Note: the PDK is modified. The flow below ran on ASAP7 with modified .lib files, in which the cells' delays, pin capacitances and power were randomly rescaled. The results are therefore not those of the original ASAP7. The other PDK files (.lef, .gds, wire RC) are unchanged.

===== config.mk =====
export PLATFORM = asap7
export DESIGN_NAME = key_tile_drawer_flat
export DESIGN_NICKNAME = d
export VERILOG_FILES = /design/src/rtl/key_tile_drawer_if.sv /design/src/rtl/key_tile_drawer.sv /design/src/flat_wrapper.sv
export SDC_FILE = /design/constraint.sdc
export NUM_CORES = 1
export LEC_CHECK = 0
export BC_NLDM_LIB_FILES = /design/modified/asap7sc7p5t_AO_RVT_FF_nldm_211120.lib /design/modified/asap7sc7p5t_INVBUF_RVT_FF_nldm_220122.lib /design/modified/asap7sc7p5t_OA_RVT_FF_nldm_211120.lib /design/modified/asap7sc7p5t_SIMPLE_RVT_FF_nldm_211120.lib /design/modified/asap7sc7p5t_SEQ_RVT_FF_nldm_220123.lib
export CAP_MARGIN = 5
export CORE_MARGIN = 0.5
export CORE_UTILIZATION = 62
export CORNER = BC
export CTS_CLUSTER_SIZE = 28
export DETAILED_ROUTE_END_ITERATION = 10
export DONT_BUFFER_PORTS = 1
export PLACE_DENSITY = 0.84
export SLEW_MARGIN = 10
export SYNTH_ARGS = -nofsm -noshare
export SYNTH_HDL_FRONTEND = slang
export SYNTH_SLANG_ARGS = --single-unit

===== constraint.sdc =====
# times in ps, capacitances in fF
create_clock -name clock -period 213 [get_ports clock]
set_input_delay 31.95 -clock clock [delete_from_list [all_inputs] [get_ports clock]]
set_output_delay 31.95 -clock clock [all_outputs]
set_load 1 [all_outputs]

===== src/rtl/key_tile_drawer_if.sv =====
// Request/status and VGA pixel-write signals between the keypress logic, the tile drawer and the adapter.
// master = upstream requester/observer side, slave = the tile drawer itself.
interface key_tile_drawer_if;
    logic [7:0] x_in;
    logic [6:0] y_in;
    logic       start;
    logic [2:0] colour_in;
    logic       erase;
    logic       busy;
    logic       done;
    logic [7:0] vga_x;
    logic [6:0] vga_y;
    logic [2:0] vga_colour;
    logic       vga_plot;

    modport master (
        output x_in, y_in, start, colour_in, erase,
        input  busy, done, vga_x, vga_y, vga_colour, vga_plot
    );

    modport slave (
        input  x_in, y_in, start, colour_in, erase,
        output busy, done, vga_x, vga_y, vga_colour, vga_plot
    );
endinterface


===== src/rtl/key_tile_drawer.sv =====
// Rasterises a TILE_W x TILE_H tile, one registered pixel per clock, first plot 1 cycle after accept, done TILE_W*TILE_H+1 after.
// No backpressure or queueing: requests are ignored while busy/done; KEY_TILE_BORDER_EN paints the perimeter white.
module key_tile_drawer #(
    parameter int TILE_W = 4,
    parameter int TILE_H = 4,
    parameter int X_MAX  = 159,
    parameter int Y_MAX  = 119
) (
    input logic              clock,
    input logic              resetn,
    key_tile_drawer_if.slave bus
);

    typedef enum logic [1:0] {IDLE, DRAW, DONE} state_t;

    state_t     state;
    logic       armed;
    logic       fin;
    logic [7:0] x0;
    logic [6:0] y0;
    logic [2:0] col;
    logic [3:0] cx;
    logic [3:0] cy;

    logic [8:0] px;
    logic [7:0] py;
    logic       last_col;
    logic       last_row;
    logic       vis;
    logic [2:0] pix_col;

    // One spare bit on each sum so a tile hanging past 255/127 is clipped, not wrapped.
    assign px       = {1'b0, x0} + {5'd0, cx};
    assign py       = {1'b0, y0} + {4'd0, cy};
    assign last_col = (cx == 4'(TILE_W - 1));
    assign last_row = (cy == 4'(TILE_H - 1));
    assign vis      = (px <= 9'(X_MAX)) && (py <= 8'(Y_MAX));

`ifdef KEY_TILE_BORDER_EN
    logic erase_q;
    assign pix_col = (!erase_q && (cx == 4'd0 || last_col || cy == 4'd0 || last_row)) ? 3'b111 : col;
`else
    assign pix_col = col;
`endif

    always_ff @(posedge clock or negedge resetn) begin
        if (!resetn) begin
            state          <= IDLE;
            armed          <= 1'b1;
            fin            <= 1'b0;
            x0             <= '0;
            y0             <= '0;
            col            <= '0;
            cx             <= '0;
            cy             <= '0;
            bus.busy       <= 1'b0;
            bus.done       <= 1'b0;
            bus.vga_x      <= '0;
            bus.vga_y      <= '0;
            bus.vga_colour <= '0;
            bus.vga_plot   <= 1'b0;
`ifdef KEY_TILE_BORDER_EN
            erase_q        <= 1'b0;
`endif
        end else begin
            // Re-arm only once start has been seen low, so a held request draws one tile.
            if (!bus.start) begin
                armed <= 1'b1;
            end

            case (state)
                IDLE: begin
                    bus.done <= 1'b0;
                    if (bus.start && armed) begin
                        armed <= 1'b0;
                        x0    <= bus.x_in;
                        y0    <= bus.y_in;
                        col   <= bus.erase ? 3'b000 : bus.colour_in;
                        cx    <= '0;
                        cy    <= '0;
                        fin   <= 1'b0;
                        state <= DRAW;
`ifdef KEY_TILE_BORDER_EN
                        erase_q <= bus.erase;
`endif
                    end
                end

                DRAW: begin
                    if (fin) begin
                        bus.busy     <= 1'b0;
                        bus.vga_plot <= 1'b0;
                        bus.done     <= 1'b1;
                        state        <= DONE;
                    end else begin
                        bus.busy       <= 1'b1;
                        bus.vga_x      <= px[7:0];
                        bus.vga_y      <= py[6:0];
                        bus.vga_colour <= pix_col;
                        bus.vga_plot   <= vis;
                        if (last_col) begin
                            cx <= '0;
                            if (last_row) begin
                                cy  <= '0;
                                fin <= 1'b1;
                            end else begin
                                cy <= cy + 4'd1;
                            end
                        end else begin
                            cx <= cx + 4'd1;
                        end
                    end
                end

                DONE: begin
                    bus.done <= 1'b0;
                    state    <= IDLE;
                end

                default: state <= IDLE;
            endcase
        end
    end

endmodule


===== src/flat_wrapper.sv =====
// flat-port wrapper written by rule: the top's interface ports become plain ports
module key_tile_drawer_flat 
#(
    parameter int TILE_W = 4,
    parameter int TILE_H = 4,
    parameter int X_MAX  = 159,
    parameter int Y_MAX  = 119
)
  (clock, resetn, bus_x_in, bus_y_in, bus_start, bus_colour_in, bus_erase, bus_busy, bus_done, bus_vga_x, bus_vga_y, bus_vga_colour, bus_vga_plot);
  key_tile_drawer_if bus_i ();
  input logic clock;
  input logic resetn;
  input wire logic [$bits(bus_i.x_in)-1:0] bus_x_in;
  input wire logic [$bits(bus_i.y_in)-1:0] bus_y_in;
  input wire logic [$bits(bus_i.start)-1:0] bus_start;
  input wire logic [$bits(bus_i.colour_in)-1:0] bus_colour_in;
  input wire logic [$bits(bus_i.erase)-1:0] bus_erase;
  output wire logic [$bits(bus_i.busy)-1:0] bus_busy;
  output wire logic [$bits(bus_i.done)-1:0] bus_done;
  output wire logic [$bits(bus_i.vga_x)-1:0] bus_vga_x;
  output wire logic [$bits(bus_i.vga_y)-1:0] bus_vga_y;
  output wire logic [$bits(bus_i.vga_colour)-1:0] bus_vga_colour;
  output wire logic [$bits(bus_i.vga_plot)-1:0] bus_vga_plot;
  assign bus_i.x_in = bus_x_in;
  assign bus_i.y_in = bus_y_in;
  assign bus_i.start = bus_start;
  assign bus_i.colour_in = bus_colour_in;
  assign bus_i.erase = bus_erase;
  assign bus_busy = bus_i.busy;
  assign bus_done = bus_i.done;
  assign bus_vga_x = bus_i.vga_x;
  assign bus_vga_y = bus_i.vga_y;
  assign bus_vga_colour = bus_i.vga_colour;
  assign bus_vga_plot = bus_i.vga_plot;
  key_tile_drawer #(.TILE_W(TILE_W), .TILE_H(TILE_H), .X_MAX(X_MAX), .Y_MAX(Y_MAX)) u_core (.clock(clock), .resetn(resetn), .bus(bus_i));
endmodule

===== asap7_excerpts/config.mk =====
# Excerpt of asap7/config.mk
# A value set with ?= is a default, which the design's own settings replace.
export DONT_USE_CELLS          = *x1p*_ASAP7* *xp*_ASAP7*
export DONT_USE_CELLS          += SDF* ICG*
export MIN_ROUTING_LAYER       ?= M2
export MIN_CLK_ROUTING_LAYER   ?= M4
export MAX_ROUTING_LAYER       ?= M7

===== asap7_excerpts/tech.lef =====
# Excerpt of asap7/lef/asap7_tech_1x_201209.lef
LAYER M2
  TYPE ROUTING ;
  DIRECTION HORIZONTAL ;
  WIDTH 0.018 ;
  PITCH 0.045 0.036 ;
END M2
LAYER M3
  TYPE ROUTING ;
  DIRECTION VERTICAL ;
  PITCH 0.036 ;
  WIDTH 0.018 ;
END M3
LAYER M4
  TYPE ROUTING ;
  DIRECTION HORIZONTAL ;
  PITCH 0.048 ;
  WIDTH 0.024 ;
END M4
LAYER M5
  TYPE ROUTING ;
  DIRECTION VERTICAL ;
  PITCH 0.048 ;
  WIDTH 0.024 ;
END M5
LAYER M6
  TYPE ROUTING ;
  DIRECTION HORIZONTAL ;
  PITCH 0.064 ;
  WIDTH 0.032 ;
END M6
LAYER M7
  TYPE ROUTING ;
  DIRECTION VERTICAL ;
  PITCH 0.064 ;
  WIDTH 0.032 ;
  TYPE ROUTING ;
  DIRECTION VERTICAL ;
END M7
# Excerpt of asap7/lef/asap7sc7p5t_28_R_1x_220121a.lef
SITE asap7sc7p5t
  CLASS CORE ;
  SIZE 0.054 BY 0.270 ;
END asap7sc7p5t

===== asap7_excerpts/setRC.tcl =====
# Excerpt of asap7/setRC.tcl
# Resistance in kohm and capacitance in fF, per um of wire. Final timing uses extracted values instead.
set_layer_rc -layer M2 -resistance 4.62311E-02 -capacitance 1.84542E-01
set_layer_rc -layer M3 -resistance 3.63251E-02 -capacitance 1.53955E-01
set_layer_rc -layer M4 -resistance 2.03083E-02 -capacitance 1.89434E-01
set_layer_rc -layer M5 -resistance 1.93005E-02 -capacitance 1.71593E-01
set_layer_rc -layer M6 -resistance 1.18619E-02 -capacitance 1.76146E-01
set_layer_rc -layer M7 -resistance 1.25311E-02 -capacitance 1.47030E-01
set_wire_rc -signal -resistance 3.23151E-02 -capacitance 1.73323E-01
set_wire_rc -clock -resistance 5.13971E-02 -capacitance 1.44549E-01

===== asap7_excerpts/modified/cells.lib =====
/* Modified .lib (not the original ASAP7 values) */
/* Excerpt of the modified library that the flow read. Cells: for some kinds of gate, the type with
   the most total area after synthesis (run 1). It also covers part of the worst setup path after
   layout (run 1). Some of that path's arcs have their delay table, with only the index points near
   the path's slews and loads. Where several tables fit an arc's edges, the slowest sets its delay;
   tables that set no delay on this path are left out. The other tables are samples, cut to their
   first index points. Units and nominal conditions, the same in each file, are given once.
   Everything else is left out. */
/* /design/modified/asap7sc7p5t_AO_RVT_FF_nldm_211120.lib (modified) */
library (asap7sc7p5t_AO_RVT_FF_nldm_211120) {
  delay_model : table_lookup;
  capacitive_load_unit (1,ff);
  leakage_power_unit : "1pW";
  time_unit : "1ps";
  voltage_unit : "1V";
  nom_voltage : 0.77;
  lu_table_template (delay_template_7x7_x1) {
    variable_1 : input_net_transition;
    variable_2 : total_output_net_capacitance;
  }
  power_lut_template (power_template_7x7_x1) {
    variable_1 : input_transition_time;
    variable_2 : total_output_net_capacitance;
  }
  cell (AO21x1_ASAP7_75t_R) {
    area : 0.08748;
    leakage_power () {
      value : 46.7486;
    }
    pin (Y) {
      direction : output;
      function : "(A1 * A2) + (B)";
      max_capacitance : 46.08;
      internal_power () {
        related_pin : "B";
        when : "(!A1 * !A2)";
        rise_power (power_template_7x7_x1) {
          index_1 ("5, 10");
          index_2 ("0.72, 1.44");
          values ( \
            "0.0834572, 0.0873834", \
            "0.0794499, 0.0826807" \
          );
        }
      }
    }
    pin (A1) {
      direction : input;
      capacitance : 0.508407;
    }
    pin (A2) {
      direction : input;
      capacitance : 0.520022;
    }
    pin (B) {
      direction : input;
      capacitance : 0.52026;
    }
  }
  cell (AO32x1_ASAP7_75t_R) {
    area : 0.11664;
    pin (Y) {
      direction : output;
      function : "(A1 * A2 * A3) + (B1 * B2)";
      max_capacitance : 46.08;
      timing () {
        related_pin : "A3";
        timing_sense : positive_unate;
        timing_type : combinational;
        when : "(A1 * A2 * B1 * !B2)";
        cell_fall (delay_template_7x7_x1) {
          index_1 ("5, 10");
          index_2 ("0.72, 1.44, 2.88");
          values ( \
            "14.1753, 15.781, 18.4488", \
            "14.9408, 16.55, 19.231" \
          );
        }
      }
    }
    pin (A1) {
      direction : input;
      capacitance : 0.455865;
    }
    pin (A2) {
      direction : input;
      capacitance : 0.385184;
    }
    pin (A3) {
      direction : input;
      capacitance : 0.424307;
    }
    pin (B1) {
      direction : input;
      capacitance : 0.398445;
    }
    pin (B2) {
      direction : input;
      capacitance : 0.363333;
    }
  }
}
/* /design/modified/asap7sc7p5t_INVBUF_RVT_FF_nldm_220122.lib (modified) */
library (asap7sc7p5t_INVBUF_RVT_FF_nldm_211120) {
  lu_table_template (delay_template_7x7_x1) {
    variable_1 : input_net_transition;
    variable_2 : total_output_net_capacitance;
  }
  cell (BUFx2_ASAP7_75t_R) {
    area : 0.0729;
    leakage_power () {
      value : 73.9318;
    }
    pin (Y) {
      direction : output;
      function : "A";
      max_capacitance : 92.16;
      timing () {
        related_pin : "A";
        timing_sense : positive_unate;
        timing_type : combinational;
        cell_rise (delay_template_7x7_x1) {
          index_1 ("5, 10");
          index_2 ("1.44, 2.88, 5.76");
          values ( \
            "6.92982, 8.17873, 10.3933", \
            "7.7625, 9.00823, 11.2242" \
          );
        }
      }
    }
    pin (A) {
      direction : input;
      capacitance : 0.478945;
    }
  }
  cell (INVx1_ASAP7_75t_R) {
    area : 0.04374;
    leakage_power () {
      value : 24.4622;
    }
    pin (Y) {
      direction : output;
      function : "!A";
      max_capacitance : 46.08;
      timing () {
        related_pin : "A";
        timing_sense : negative_unate;
        timing_type : combinational;
        cell_rise (delay_template_7x7_x1) {
          index_1 ("10, 20, 40, 80");
          index_2 ("0.72, 1.44, 2.88, 5.76");
          values ( \
            "6.34855, 8.42151, 12.0847, 19.3803", \
            "8.33889, 11.0924, 15.4313, 22.7308", \
            "11.1193, 14.7708, 20.5831, 29.3843", \
            "14.9452, 19.9586, 27.7066, 39.5552" \
          );
        }
      }
    }
    pin (A) {
      direction : input;
      capacitance : 0.540136;
    }
  }
}
/* /design/modified/asap7sc7p5t_OA_RVT_FF_nldm_211120.lib (modified) */
library (asap7sc7p5t_OA_RVT_FF_nldm_211120) {
  lu_table_template (delay_template_7x7_x1) {
    variable_1 : input_net_transition;
    variable_2 : total_output_net_capacitance;
  }
  power_lut_template (power_template_7x7_x1) {
    variable_1 : input_transition_time;
    variable_2 : total_output_net_capacitance;
  }
  cell (OA21x2_ASAP7_75t_R) {
    area : 0.10206;
    leakage_power () {
      value : 120.761;
    }
    pin (Y) {
      direction : output;
      function : "(A1 * B) + (A2 * B)";
      max_capacitance : 92.16;
      timing () {
        related_pin : "A2";
        timing_sense : positive_unate;
        timing_type : combinational;
        cell_fall (delay_template_7x7_x1) {
          index_1 ("5, 10");
          index_2 ("1.44, 2.88");
          values ( \
            "9.96557, 11.4317", \
            "10.7899, 12.2259" \
          );
        }
      }
      internal_power () {
        related_pin : "B";
        when : "(!A1 * A2)";
        rise_power (power_template_7x7_x1) {
          index_1 ("5, 10, 20");
          index_2 ("1.44, 2.88");
          values ( \
            "0.212256, 0.222079", \
            "0.206488, 0.215659", \
            "0.201839, 0.208402" \
          );
        }
      }
    }
    pin (A1) {
      direction : input;
      capacitance : 0.537971;
    }
    pin (A2) {
      direction : input;
      capacitance : 0.564186;
    }
    pin (B) {
      direction : input;
      capacitance : 0.553599;
    }
  }
}
/* /design/modified/asap7sc7p5t_SIMPLE_RVT_FF_nldm_211120.lib (modified) */
library (asap7sc7p5t_SIMPLE_RVT_FF_nldm_250407) {
  lu_table_template (delay_template_7x7) {
    variable_1 : input_net_transition;
    variable_2 : total_output_net_capacitance;
  }
  cell (AND2x2_ASAP7_75t_R) {
    area : 0.08748;
    cell_leakage_power : 64.8865;
    leakage_power () {
      value : 64.8865;
    }
    pin (Y) {
      direction : output;
      function : "(A * B)";
      max_capacitance : 92.16;
      timing () {
        related_pin : "A";
        timing_sense : positive_unate;
        timing_type : combinational;
        cell_rise (delay_template_7x7) {
          index_1 ("5, 10");
          index_2 ("1.44, 2.88, 5.76");
          values ( \
            "7.76969, 9.1001, 11.3951", \
            "8.2883, 9.61743, 11.9094" \
          );
        }
      }
    }
    pin (A) {
      direction : input;
      capacitance : 0.463732;
    }
    pin (B) {
      direction : input;
      capacitance : 0.473149;
    }
  }
  cell (FAx1_ASAP7_75t_R) {
    area : 0.20412;
    cell_leakage_power : 85.8037;
    leakage_power () {
      value : 85.8037;
    }
    pin (CON) {
      direction : output;
      function : "(!A * !B) + (!A * !CI) + (!B * !CI)";
      max_capacitance : 46.08;
    }
    pin (SN) {
      direction : output;
      function : "(A * B * !CI) + (A * !B * CI) + (!A * B * CI) + (!A * !B * !CI)";
      max_capacitance : 46.08;
    }
    pin (A) {
      direction : input;
      capacitance : 1.67549;
    }
    pin (B) {
      direction : input;
      capacitance : 1.83842;
    }
    pin (CI) {
      direction : input;
      capacitance : 1.35406;
    }
  }
  cell (MAJx2_ASAP7_75t_R) {
    area : 0.13122;
    pin (Y) {
      direction : output;
      function : "(A * B) + (A * C) + (B * C)";
      max_capacitance : 92.16;
      timing () {
        related_pin : "C";
        timing_sense : positive_unate;
        timing_type : combinational;
        when : "(!A * B)";
        cell_fall (delay_template_7x7) {
          index_1 ("20, 40");
          index_2 ("1.44, 2.88, 5.76");
          values ( \
            "17.9218, 19.8756, 23.1129", \
            "20.9556, 22.9615, 26.257" \
          );
        }
      }
    }
    pin (A) {
      direction : input;
      capacitance : 0.541273;
    }
    pin (B) {
      direction : input;
      capacitance : 1.02557;
    }
    pin (C) {
      direction : input;
      capacitance : 0.883189;
    }
  }
  cell (NAND2x1_ASAP7_75t_R) {
    area : 0.08748;
    cell_leakage_power : 56.2276;
    leakage_power () {
      value : 56.2276;
    }
    pin (Y) {
      direction : output;
      function : "(!A) + (!B)";
      max_capacitance : 46.08;
      timing () {
        related_pin : "A";
        timing_sense : negative_unate;
        timing_type : combinational;
        cell_rise (delay_template_7x7) {
          index_1 ("5, 10");
          index_2 ("0.72, 1.44");
          values ( \
            "4.34277, 5.46403", \
            "5.26063, 6.38859" \
          );
        }
      }
    }
    pin (A) {
      direction : input;
      capacitance : 1.25162;
    }
    pin (B) {
      direction : input;
      capacitance : 1.25344;
    }
  }
  cell (NOR2x1_ASAP7_75t_R) {
    area : 0.08748;
    cell_leakage_power : 30.2761;
    leakage_power () {
      value : 30.2761;
    }
    pin (Y) {
      direction : output;
      function : "(!A * !B)";
      max_capacitance : 46.08;
      timing () {
        related_pin : "A";
        timing_sense : negative_unate;
        timing_type : combinational;
        cell_rise (delay_template_7x7) {
          index_1 ("5, 10");
          index_2 ("0.72, 1.44");
          values ( \
            "3.70679, 4.73882", \
            "4.37261, 5.43758" \
          );
        }
      }
    }
    pin (A) {
      direction : input;
      capacitance : 0.99139;
    }
    pin (B) {
      direction : input;
      capacitance : 1.00481;
    }
  }
  cell (OR3x1_ASAP7_75t_R) {
    area : 0.08748;
    cell_leakage_power : 42.956;
    leakage_power () {
      value : 42.956;
    }
    pin (Y) {
      direction : output;
      function : "(A) + (B) + (C)";
      max_capacitance : 46.08;
    }
    pin (A) {
      direction : input;
      capacitance : 0.509882;
    }
    pin (B) {
      direction : input;
      capacitance : 0.478286;
    }
    pin (C) {
      direction : input;
      capacitance : 0.504089;
    }
  }
  cell (OR4x1_ASAP7_75t_R) {
    area : 0.10206;
    pin (Y) {
      direction : output;
      function : "(A) + (B) + (C) + (D)";
      max_capacitance : 46.08;
      timing () {
        related_pin : "A";
        timing_sense : positive_unate;
        timing_type : combinational;
        cell_fall (delay_template_7x7) {
          index_1 ("5, 10, 20");
          index_2 ("0.72, 1.44, 2.88");
          values ( \
            "14.9729, 16.9565, 20.206", \
            "15.6969, 17.6833, 20.9254", \
            "17.5631, 19.5398, 22.7786" \
          );
        }
      }
    }
    pin (A) {
      direction : input;
      capacitance : 0.512405;
    }
    pin (B) {
      direction : input;
      capacitance : 0.478643;
    }
    pin (C) {
      direction : input;
      capacitance : 0.477621;
    }
    pin (D) {
      direction : input;
      capacitance : 0.491746;
    }
  }
  cell (TIEHIx1_ASAP7_75t_R) {
    area : 0.04374;
    cell_leakage_power : 0.467017;
    leakage_power () {
      value : 0.467017;
    }
    pin (H) {
      direction : output;
      function : "1";
    }
  }
  cell (XNOR2x2_ASAP7_75t_R) {
    area : 0.16038;
    cell_leakage_power : 97.25;
    leakage_power () {
      value : 97.25;
    }
    pin (Y) {
      direction : output;
      function : "(A * B) + (!A * !B)";
      max_capacitance : 92.16;
      timing () {
        related_pin : "A";
        timing_sense : non_unate;
        timing_type : combinational;
        cell_rise (delay_template_7x7) {
          index_1 ("5, 10, 20");
          index_2 ("1.44, 2.88");
          values ( \
            "12.2338, 13.5716", \
            "12.9155, 14.2565", \
            "14.1086, 15.4479" \
          );
        }
      }
    }
    pin (A) {
      direction : input;
      capacitance : 1.10388;
    }
    pin (B) {
      direction : input;
      capacitance : 1.03463;
    }
  }
}
/* /design/modified/asap7sc7p5t_SEQ_RVT_FF_nldm_220123.lib (modified) */
library (asap7sc7p5t_SEQ_RVT_FF_nldm_220123) {
  lu_table_template (delay_template_7x7) {
    variable_1 : input_net_transition;
    variable_2 : total_output_net_capacitance;
  }
  power_lut_template (passive_power_template_7x1) {
    variable_1 : input_transition_time;
  }
  cell (DFFASRHQNx1_ASAP7_75t_R) {
    area : 0.37908;
    leakage_power () {
      value : 106.776;
    }
    pin (QN) {
      direction : output;
      function : "IQN";
      max_capacitance : 46.08;
      timing () {
        related_pin : "CLK";
        timing_sense : non_unate;
        timing_type : rising_edge;
        cell_fall (delay_template_7x7) {
          index_1 ("10, 20");
          index_2 ("1.44, 2.88, 5.76, 11.52");
          values ( \
            "38.6197, 44.4309, 53.2909, 67.5833", \
            "41.192, 47.0112, 55.8716, 70.1615" \
          );
        }
      }
    }
    pin (CLK) {
      direction : input;
      capacitance : 0.422648;
      internal_power () {
        when : "(!D * !RESETN * !SETN * !QN)";
        rise_power (passive_power_template_7x1) {
          index_1 ("5, 10, 20");
          values ( \
            "0.29436, 0.290101, 0.285975" \
          );
        }
      }
    }
    pin (D) {
      direction : input;
      capacitance : 0.52368;
    }
    pin (RESETN) {
      direction : input;
      capacitance : 0.674444;
    }
    pin (SETN) {
      direction : input;
      capacitance : 0.978146;
    }
    ff (IQN,IQNN) {
      clear : "!SETN";
      clocked_on : "CLK";
      next_state : "!D";
      preset : "!RESETN";
    }
  }
}

# results with the modified .lib
* Use of the excerpt's cells after synthesis (run 1)
** Instances and area
- DFFASRHQNx1 :: number 51, area 19.333 um^2
- AO21x1 :: number 29, area 2.537 um^2
- OA21x2 :: number 18, area 1.837 um^2
- INVx1 :: number 40, area 1.750 um^2
- NOR2x1 :: number 17, area 1.487 um^2
- BUFx2 :: number 17, area 1.239 um^2
- AND2x2 :: number 14, area 1.225 um^2
- NAND2x1 :: number 12, area 1.050 um^2
- FAx1 :: number 4, area 0.816 um^2
- XNOR2x2 :: number 5, area 0.802 um^2
- OR3x1 :: number 8, area 0.700 um^2
- OR4x1 :: number 4, area 0.408 um^2
- MAJx2 :: number 3, area 0.394 um^2
- AO32x1 :: number 2, area 0.233 um^2
- TIEHIx1 :: number 1, area 0.044 um^2
- types not in the excerpt (18) :: number 45, area 5.365 um^2
- total :: number 270, area 39.220 um^2

* Worst setup path after layout (run 1), arc by arc
With extracted wires. A load is pins plus wire; the timer also models wire resistance, so a delay can differ from the table's value at that load.
** Launch
- Path kind :: register to register
- Launch clock arrival :: 21.5 ps
** Arcs
- DFFASRHQNx1 :: pins CLK to QN, edge in and out rise to fall, wire delay to the input 0.0 ps, slew at the input 17.8 ps, fanout 4, load capacitance 3.09 fF, arc delay 46.9 ps
- INVx1 :: pins A to Y, edge in and out fall to rise, wire delay to the input 0.5 ps, slew at the input 26.3 ps, fanout 2, load capacitance 2.32 fF, arc delay 15.1 ps
- FAx1 :: pins A to CON, edge in and out rise to fall, wire delay to the input 0.2 ps, slew at the input 19.5 ps, fanout 2, load capacitance 1.34 fF, arc delay 13.0 ps
- INVx1 :: pins A to Y, edge in and out fall to rise, wire delay to the input 0.1 ps, slew at the input 18.2 ps, fanout 1, load capacitance 1.45 fF, arc delay 10.6 ps
- FAx1 :: pins CI to CON, edge in and out rise to fall, wire delay to the input 0.1 ps, slew at the input 13.0 ps, fanout 2, load capacitance 2.09 fF, arc delay 14.7 ps
- MAJx2 :: pins C to Y, edge in and out fall to fall, wire delay to the input 0.2 ps, slew at the input 23.3 ps, fanout 2, load capacitance 2.01 fF, arc delay 19.1 ps
- OA21x2 :: pins A2 to Y, edge in and out fall to fall, wire delay to the input 0.2 ps, slew at the input 8.7 ps, fanout 3, load capacitance 1.71 fF, arc delay 10.8 ps
- OA211x2 :: pins A1 to Y, edge in and out fall to fall, wire delay to the input 0.2 ps, slew at the input 5.6 ps, fanout 1, load capacitance 0.74 fF, arc delay 12.4 ps
- OR4x1 :: pins A to Y, edge in and out fall to fall, wire delay to the input 0.1 ps, slew at the input 5.5 ps, fanout 1, load capacitance 0.51 fF, arc delay 14.5 ps
- AO32x1 :: pins A3 to Y, edge in and out fall to fall, wire delay to the input 0.0 ps, slew at the input 5.9 ps, fanout 1, load capacitance 0.58 fF, arc delay 14.0 ps
** At the end point
- Arrival time :: 194.1 ps
- Required time :: 229.9 ps
- Setup slack :: 35.8 ps

# results with the modified .lib
==> flow_summary.yaml, run 1 <==
global_routing:
  overflow: 0
  grt_pass1_vias: 2159
  grt_max_degree: 52
  grt_use_total: 0.0964
  grt_pass1_wl_microns: 967
worst_setup_path:
  critPathKind: "reg2reg"
  arrival_ps: 194
  reg2regPathDepth: 9
  cp.required_ps: 230
  endpoint_kind: "flip-flop"
  crit_path_start_kind: "flip-flop"
  cp_slowest_stage_delay_ps: 47
  crit_path_start: "u_core.cx[1]"
  crit_chain: "INVx1 > FAx1 > INVx1 > FAx1 > MAJx2 > OA21x2 > OA211x2 > OR4x1 > AO32x1"
  crit_path_max_fanout: 4
  cp_slowest_cell: "DFFASRHQNx1"
  rr_startpoint: "u_core.cx[1]"
yosys:
  synth_area_leader_cell: "DFFASRHQNx1"
  netlist_area_sq_um: 39.2
  yosysTopAreaCellShare: 0.493
  syn_avg_cell_area_sq_um: 0.145
  synth_warnings: 1
  synth_commonest_cells: "DFFASRHQNx1, INVx1, AO21x1, OA21x2"
  ys.flop_type: "DFFASRHQNx1"
  ys_ff_latch: 51
  synth-seq-area-share: 0.493
  synth.most_common_cell: "DFFASRHQNx1"
  ys_types: 33
  syn_inst: 270
  async_flop_share: 1.00
  yosys-top-cells-area: "DFFASRHQNx1, AO21x1, OA21x2"
cts:
  cts_tree: "built"
  numCtsBuffers: 5
  ctsHtreeMaxLevel: 2
  clk_latency_ps: 21
  path_clk_slew_ps: 18
  cts_setup_buffers: 0
  postCtsHoldBufs: 1
  cts-root-buf: "BUFx2"
  clockBufferDepth: 2
  clkSinkCount: 51
  cts-resized-gates: 0
min_path:
  holdCritStartpoint: "bus_x_in[7]"
  hold_depth: 1
  hold_path_class: "in2reg"
die:
  start_util: 0.635
  die-area_sq_um: 80.2
  fp-row-count: 29
  die-height_microns: 8.95
  fp.dieW_microns: 8.95
  core-area_sq_um: 61.7
  ioPinCount: 43
drt:
  viasPerCell: 6.53
  vias: 2409
  first_pass_iters: 4
  wl_m4_microns: 66
  routed.top_layer: "M5"
  drc: 0
  routedLengthm2_microns: 230
  wl_per_cell_microns: 1.60
  antenna_left: 0
  first_iter_violations: 74
  wl_m3_microns: 273
  wirelength_microns: 589
final_layout:
  diodes: 0
  fin_cells: 369
  area_delta_synth_final_pct: 8.22
  fillers: 354
  final_nets: 336
  post-route-cell-area_sq_um: 42.4
  final_util: 0.688
  drive_gt1_frac: 0.199
placement:
  gp_congestion: 0.556
  dpl_worst_slack_ps: 38.4
  placed_area_sq_um: 41.5
  dp_hpwl_microns: 435
  port_buffers: 0
  dp_cells: 359
sta:
  report.final.setup_viol: 0
  relSlewSlack: 0.737
  fmax_ghz: 5.64
  hold_ws_ps: 5.73
  fin_tns_setup_ps: 0
  worst_pin_slew_ps: 84.1
  hold_viol_final: 0
  setup_slack_ps: 35.8
  fin_crit_ps: 177
  rsz0062_at_grt: "false"
  slew_violations: 0
  fin_skew_ps: 3.28
  fin_crit_sh: 0.832
power:
  power.leakage_nw: 12.7
  p_per_area_nw_per_um2: 40200
  total_power_mw: 1.70
  ir_worst_vdd_v: 0.00849
job:
  max_cap_violations: 0
status:
  status: "finished clean"
-- worst max-delay path, delay by kind of cell, from the launching register on --
kind / cells / cell delay (ps)
AND/OR/NAND/NOR: 1 / 14
buffers and inverters: 2 / 26
flip-flops: 1 / 47
adder cells (fa/ha/maj): 3 / 47
AO/OA/AOI/OAI: 3 / 37
-- cells by family after synthesis --
group,count (synthesis),synth area share
xor gates and xnor gates,8,0.0331
other,1,0.00112
adders and majority gates,7,0.0309
DFF,51,0.493
buffers and inverters,61,0.0896
AOI/OAI and AO/OA,71,0.188
and+or+nand+nor,71,0.164
-- per-layer routing --
layer / vias up / global-route usage
M6: 0 / 0
M5: 0 / 0.0291
M7: - / 0
M1: 887 / -
M4: 23 / 0.0305
M2: 1321 / 0.244
M3: 178 / 0.177
-- placed cells by master (no fill, tap or decap), drive strengths merged --
master and instances:
AOI211 1, TIEHI 51, OA21 18, OR5 1, AO32 2, AND3 9, OR4 4, OA211 2
BUF 11, AO22 1, NOR2 17, XNOR2 6, OA22 2, MAJ 3, FA 4, OR2 2
AOI21 3, INV 41, XOR2 2, AND2 14, AND4 2, OR3 9, OAI21 11, AO221 1
NAND2 12, DFFASRHQN 51, OAI22 1, AO21 29, NOR3 1
-- layout make-up --
type	count	area (sq um)	share of cell area
well taps	58	1.69	0.0398
inverters	40	1.75	0.0412
multi-input cells	157	16.3	0.385
clock buffers	7	0.714	0.0168
tie cells	51	2.23	0.0526
flip-flops and latches	51	19.3	0.456
repair buffers	4	0.321	0.00756
clock inverters	1	0.0729	0.00172
-- final timing paths --
| path | end | slack (ps) |
|---|---|---|
| worst max-delay path | u_core.bus.vga_plot | 36 |
| worst min-delay path | u_core.x0[7] | 6 |
| worst max register to register | u_core.bus.vga_plot | 36 |
| worst min register to register | u_core.bus.vga_x[5] | 31 |
| max in group asynchronous | u_core.armed | 155 |
| min in group asynchronous | u_core.col[1] | 13 |
-- registers in the layout, indices dropped and copies added, names as in the netlist --
register	flops
u_core.state	2
u_core.bus.vga_y	7
u_core.bus.vga_plot	1
u_core.armed	1
u_core.bus.vga_x	8
u_core.bus.vga_colour	3
u_core.cy	4
u_core.col	3
u_core.bus.done	1
u_core.x0	8
u_core.y0	7
u_core.cx	4
u_core.fin	1
u_core.bus.busy	1
-- power breakdown --
part           total (mW)  internal [mW]  leakage, nW  switching [mW]
combinational       0.862          0.423         8.99           0.440
sequential          0.656          0.518         3.26           0.138
clock               0.186         0.0871        0.490          0.0989
(Power assumes the default switching activity.)
==> run 2, diff against run 1 <==
- CORE_UTILIZATION: 62 -> 57
- PLACE_DENSITY: 0.84 -> 0.82
- clock period: 213 -> 144 ps (I/O delays scaled with it)
# results with the modified .lib
==> flow_summary.yaml, run 2 (synthesized netlist as in run 1, its figures left out) <==
drt:
  vias: 2578
  drc: 0
  first_pass_iters: 4
  antenna_left: 0
  wl_m4_microns: 49
  first_iter_violations: 60
  viasPerCell: 6.17
  wirelength_microns: 614
  wl_per_cell_microns: 1.47
  routedLengthm2_microns: 224
  wl_m3_microns: 313
cts:
  path_clk_slew_ps: 16
  ctsHtreeMaxLevel: 2
  cts-root-buf: "BUFx2"
  clk_latency_ps: 21
  clockBufferDepth: 2
  clkSinkCount: 51
  cts_tree: "built"
  numCtsBuffers: 5
sta:
  fmax_ghz: 6.35
  worst_pin_slew_ps: 81.4
  fin_tns_setup_ps: -20.0
  slew_violations: 0
  setup_slack_ps: -13.6
  fin_crit_ps: 158
  hold_viol_final: 0
  fin_skew_ps: 2.00
  report.final.setup_viol: 3
  rsz0062_at_grt: "true"
  relSlewSlack: 0.746
  fin_crit_sh: 1.09
final_layout:
  final_nets: 383
  mostFrequentLayoutCells: "DFFASRHQNx1, TIEHIx1, INVx1, BUFx3, AO21x1"
  fillers: 350
  post-route-cell-area_sq_um: 46.7
  diodes: 0
  reg_top3: "u_core.bus.vga_x: 8 flops, u_core.x0: 8 flops"
  area_delta_synth_final_pct: 19.0
  fin_cells: 418
  drive_gt1_frac: 0.318
  final_util: 0.702
power:
  swShare: 0.370
  p_int_mw: 1.76
  pwr-share-comb: 0.553
  switchingPower_mw: 1.03
  seqPwrFrac: 0.326
  power_frac_clock: 0.120
  p_per_area_nw_per_um2: 59700
  power.leakage_nw: 16.6
  ir_worst_vdd_v: 0.0161
worst_setup_path:
  crit_top_cell: "FAx1"
  cp_slowest_cell: "DFFASRHQNx1"
  cp.required_ps: 162
  crit_path_start_kind: "flip-flop"
  cp_slowest_stage_delay_ps: 41
  arrival_ps: 176
  cp_top_family: "adder cells"
  crit_chain: "INVx2 > FAx1 > INVx1 > FAx1 > MAJx2 > OA21x2 > OA211x2 > OR4x1 > AO32x1"
  crit_buf_inv: 2
  endpoint_kind: "flip-flop"
  crit_path_max_fanout: 3
  critPathKind: "reg2reg"
die:
  core-area_sq_um: 66.5
  start_util: 0.590
  die-area_sq_um: 86.4
  die-height_microns: 9.30
  fp-row-count: 30
  ioPinCount: 43
  fp.dieW_microns: 9.30
status:
  violations: "setup timing"
  status: "complete, but fails checks"
job:
  max_cap_violations: 0
global_routing:
  grt_pass1_vias: 2428
  grt-busiest-layer: "M2"
  m4_usage: 0.0226
  m2_usage: 0.213
  grt_util_m3: 0.183
  overflow: 0
  grt_max_degree: 52
  grt_pass1_wl_mm: 1.04
  grt_use_total: 0.0920
placement:
  placed_area_sq_um: 43.8
  dpl_worst_slack_ps: -12.8
  port_buffers: 0
  gp_congestion: 0.523
  dp_cells: 386
  dp_hpwl_microns: 434
min_path:
  hold_path_class: "in2reg"
## run 2: cell count changes in the layout (fill, tap and decap cells not counted)
cell,delta
BUFx2,+17
BUFx4f,-1
BUFx16f,+1
INVx1,-4
XNOR2x1,-1
INVx3,-1
XNOR2x2,+1
BUFx3,+30
INVx2,+4
BUFx6f,+1
## run 2: area by class of cell
type                       instances  area [sq um]  share of cell area
multi-input combinational        157          16.3               0.349
tap                               60          1.75              0.0375
inverter                          40          1.81              0.0387
clock buffer                       8         0.991              0.0212
tie                               51          2.23              0.0478
timing repair buffer              51          4.26              0.0912
sequential                        51          19.3               0.414
## run 2: per-stage QoR
step | hold WS, ps | power [mW]
2_1_floorplan | -2.13 | 2.23
3_3_place_gp | 6.76 | 2.39
3_5_place_dp | 6.71 | 2.41
4_1_cts | 0.0759 | 2.78
5_1_grt | 0.0986 | 2.89
6_report | 1.10 | 2.79
## run 2: timing repair
item,4_1_cts,5_1_grt
endpoints found under the hold margin,67,2
hold buffers,16,2
resized for setup,2,1
pin swaps,6,7
setup endpoints to repair,4,6
setup buffers,5,2
## run 2: layer usage
layer,up-vias,share of wire
M7,-,0
M6,0,0
M5,0,0.044
M4,33,0.080
M3,130,0.51
M2,1432,0.36
M1,983,-
## run 2: final timing paths
path / start / end / slack [ps] / cells past startpoint
max in group asynchronous: resetn / u_core.armed / 105 / 1
max reg2reg: u_core.cx[1] / u_core.bus.vga_plot / -14 / 9
min reg2reg: u_core.bus.vga_x[5] / u_core.bus.vga_x[5] / 31 / 1
min: bus_colour_in[0] / u_core.col[0] / 1 / 3
max: u_core.cx[1] / u_core.bus.vga_plot / -14 / 9
min in group asynchronous: resetn / u_core.col[1] / 5 / 1
## run 2: worst reg2reg max path, delay by kind of cell, from the launching register on
kind	cells	stage delay, ps
adders and majority gates	3	42
DFF	1	41
and+or+nand+nor	1	14
AOI/OAI and AO/OA	3	37
buffers and inverters	2	21
## run 2: power groups by stage
stage | Sequential [mW] | Clock (mW) | Combinational, mW
2_1_floorplan | 0.903 | 0 | 1.33
3_3_place_gp | 0.915 | 0 | 1.47
3_5_place_dp | 0.920 | 0 | 1.49
4_1_cts | 0.909 | 0.336 | 1.54
5_1_grt | 0.924 | 0.349 | 1.62
6_report | 0.909 | 0.335 | 1.54
==> run 3, diff against run 2 <==
- CELL_PAD_IN_SITES_DETAIL_PLACEMENT: not set -> 1
- CELL_PAD_IN_SITES_GLOBAL_PLACEMENT: not set -> 1
- CORE_UTILIZATION: 57 -> 46
# results with the modified .lib
==> flow_summary.yaml, run 3 (synthesized netlist as in run 1, its figures left out) <==
status:
  status: "complete, but fails checks"
  violations: "setup timing"
placement:
  dpl_worst_slack_ps: -13.8
  port_buffers: 0
  gp_congestion: 0.510
  dp_hpwl_microns: 514
cts:
  ctsHtreeMaxLevel: 2
  clockBufferDepth: 2
  cts-root-buf: "BUFx2"
  cts_tree: "built"
  clk_latency_ps: 21
  path_clk_slew_ps: 17
  clkSinkCount: 51
  numCtsBuffers: 5
drt:
  wl_m3_microns: 396
  wl_per_cell_microns: 1.68
  first_iter_violations: 42
  routedLengthm2_microns: 262
  viasPerCell: 6.08
  wl_m4_microns: 39
  routed.top_layer: "M5"
  antenna_left: 0
  drc: 0
  vias: 2608
  wirelength_microns: 722
  first_pass_iters: 3
final_layout:
  fillers: 590
  diodes: 0
  regArea_sq_um: 19.3
  multiInputGateArea_sq_um: 16.3
  reg_top3: "u_core.bus.vga_x: 8 flops, u_core.x0: 8 flops"
  mostFrequentLayoutCells: "DFFASRHQNx1, TIEHIx1, BUFx3, INVx1, AO21x1"
  area_delta_synth_final_pct: 19.7
  final_nets: 387
  final_util: 0.557
  drive_gt1_frac: 0.324
sta:
  hold_viol_final: 0
  fin_crit_sh: 1.12
  fin_crit_ps: 162
  relSlewSlack: 0.716
  slew_violations: 0
  fin_skew_ps: 2.41
  setup_slack_ps: -17.8
  report.final.setup_viol: 4
  fmax_ghz: 6.18
  rsz0062_at_grt: "true"
  worst_pin_slew_ps: 90.9
worst_setup_path:
  endpoint_kind: "flip-flop"
  crit_path_max_fanout: 3
  arrival_ps: 179
  cp.required_ps: 162
  crit_path_start_kind: "flip-flop"
  crit_path_start: "u_core.cx[1]"
  critPathKind: "reg2reg"
  reg2regPathDepth: 9
  rr_startpoint: "u_core.cx[1]"
power:
  power.leakage_nw: 16.4
  p_per_area_nw_per_um2: 59400
  total_power_mw: 2.79
  ir_worst_vdd_v: 0.0147
die:
  ioPinCount: 43
  die-area_sq_um: 105
  start_util: 0.465
  core-area_sq_um: 84.3
  fp.dieW_microns: 10.2
  fp-row-count: 34
  die-height_microns: 10.2
job:
  max_cap_violations: 0
min_path:
  hold_path_class: "in2reg"
  hold_depth: 3
  holdCritStartpoint: "bus_colour_in[1]"
global_routing:
  grt_pass1_vias: 2657
  overflow: 0
  grt_max_degree: 52
  grt_use_total: 0.0894
  grt_pass1_wl_mm: 1.17
[run 3: changes by cell type in the layout (fill, tap and decap cells not counted)]
cell	delta
BUFx2	-2
BUFx6f	-1
BUFx4f	+1
BUFx3	+6
BUFx16f	-1
[run 3: final timing paths]
kind,to,slack (ps)
setup reg to reg,u_core.bus.vga_plot,-18
max in group asynchronous,u_core.armed,93
hold reg to reg,u_core.bus.vga_x[5],31
setup / recovery,u_core.bus.vga_plot,-18
min in group asynchronous,u_core.y0[6],4
hold / removal,u_core.col[1],1
[run 3: layout make-up]
type / instances / share of cell area
Multi-Input combinational cell: 157 / 0.348
Tap cell: 68 / 0.0422
Clock buffer: 7 / 0.0152
Timing Repair Buffer: 55 / 0.0972
Tie cell: 51 / 0.0475
Inverter: 40 / 0.0385
Sequential cell: 51 / 0.412
[run 3: worst max-delay path, stage by stage (launching register included)]
cell and delay [ps]:
DFFASRHQNx1 42, INVx2 10, FAx1 12, INVx1 12, FAx1 13, MAJx2 18
OA21x2 11, OA211x2 12, OR4x1 15, AO32x1 14
[run 3: what timing repair did]
item                       4_1_cts  5_1_grt
setup buffers                    3        6
gates resized for setup          3        1
hold buffers                    16        1
hold endpoints to repair        67        1
setup endpoints to repair        5        6
pin swaps                        6        8
[run 3: through the flow]
stage               instance area, sq um  instances  hold WS, ps  setup TNS [ps]
floorplan                           41.4        320        -2.13           -43.7
global placement                    44.3        398         7.01           -13.8
detailed placement                  44.3        398         6.97           -24.0
CTS                                 46.6        424        0.889           -28.0
global route                        46.9        429        0.849           -54.3
finish                              46.9        429         1.38           -33.4
[run 3: report_power, final]
group / switching [mW] / leakage, nW / internal (mW)
Sequential: 0.138 / 3.26 / 0.767
Clock: 0.145 / 0.453 / 0.126
Combinational: 0.769 / 12.6 / 0.842
Total: 1.05 / 16.4 / 1.73
[run 3: metal layers]
| layer | vias up | track usage |
|---|---|---|
| M2 | 1487 | 0.190 |
| M7 | - | 0 |
| M6 | 0 | 0 |
| M3 | 97 | 0.197 |
| M5 | 0 | 0.0233 |
| M1 | 990 | - |
| M4 | 34 | 0.0237 |
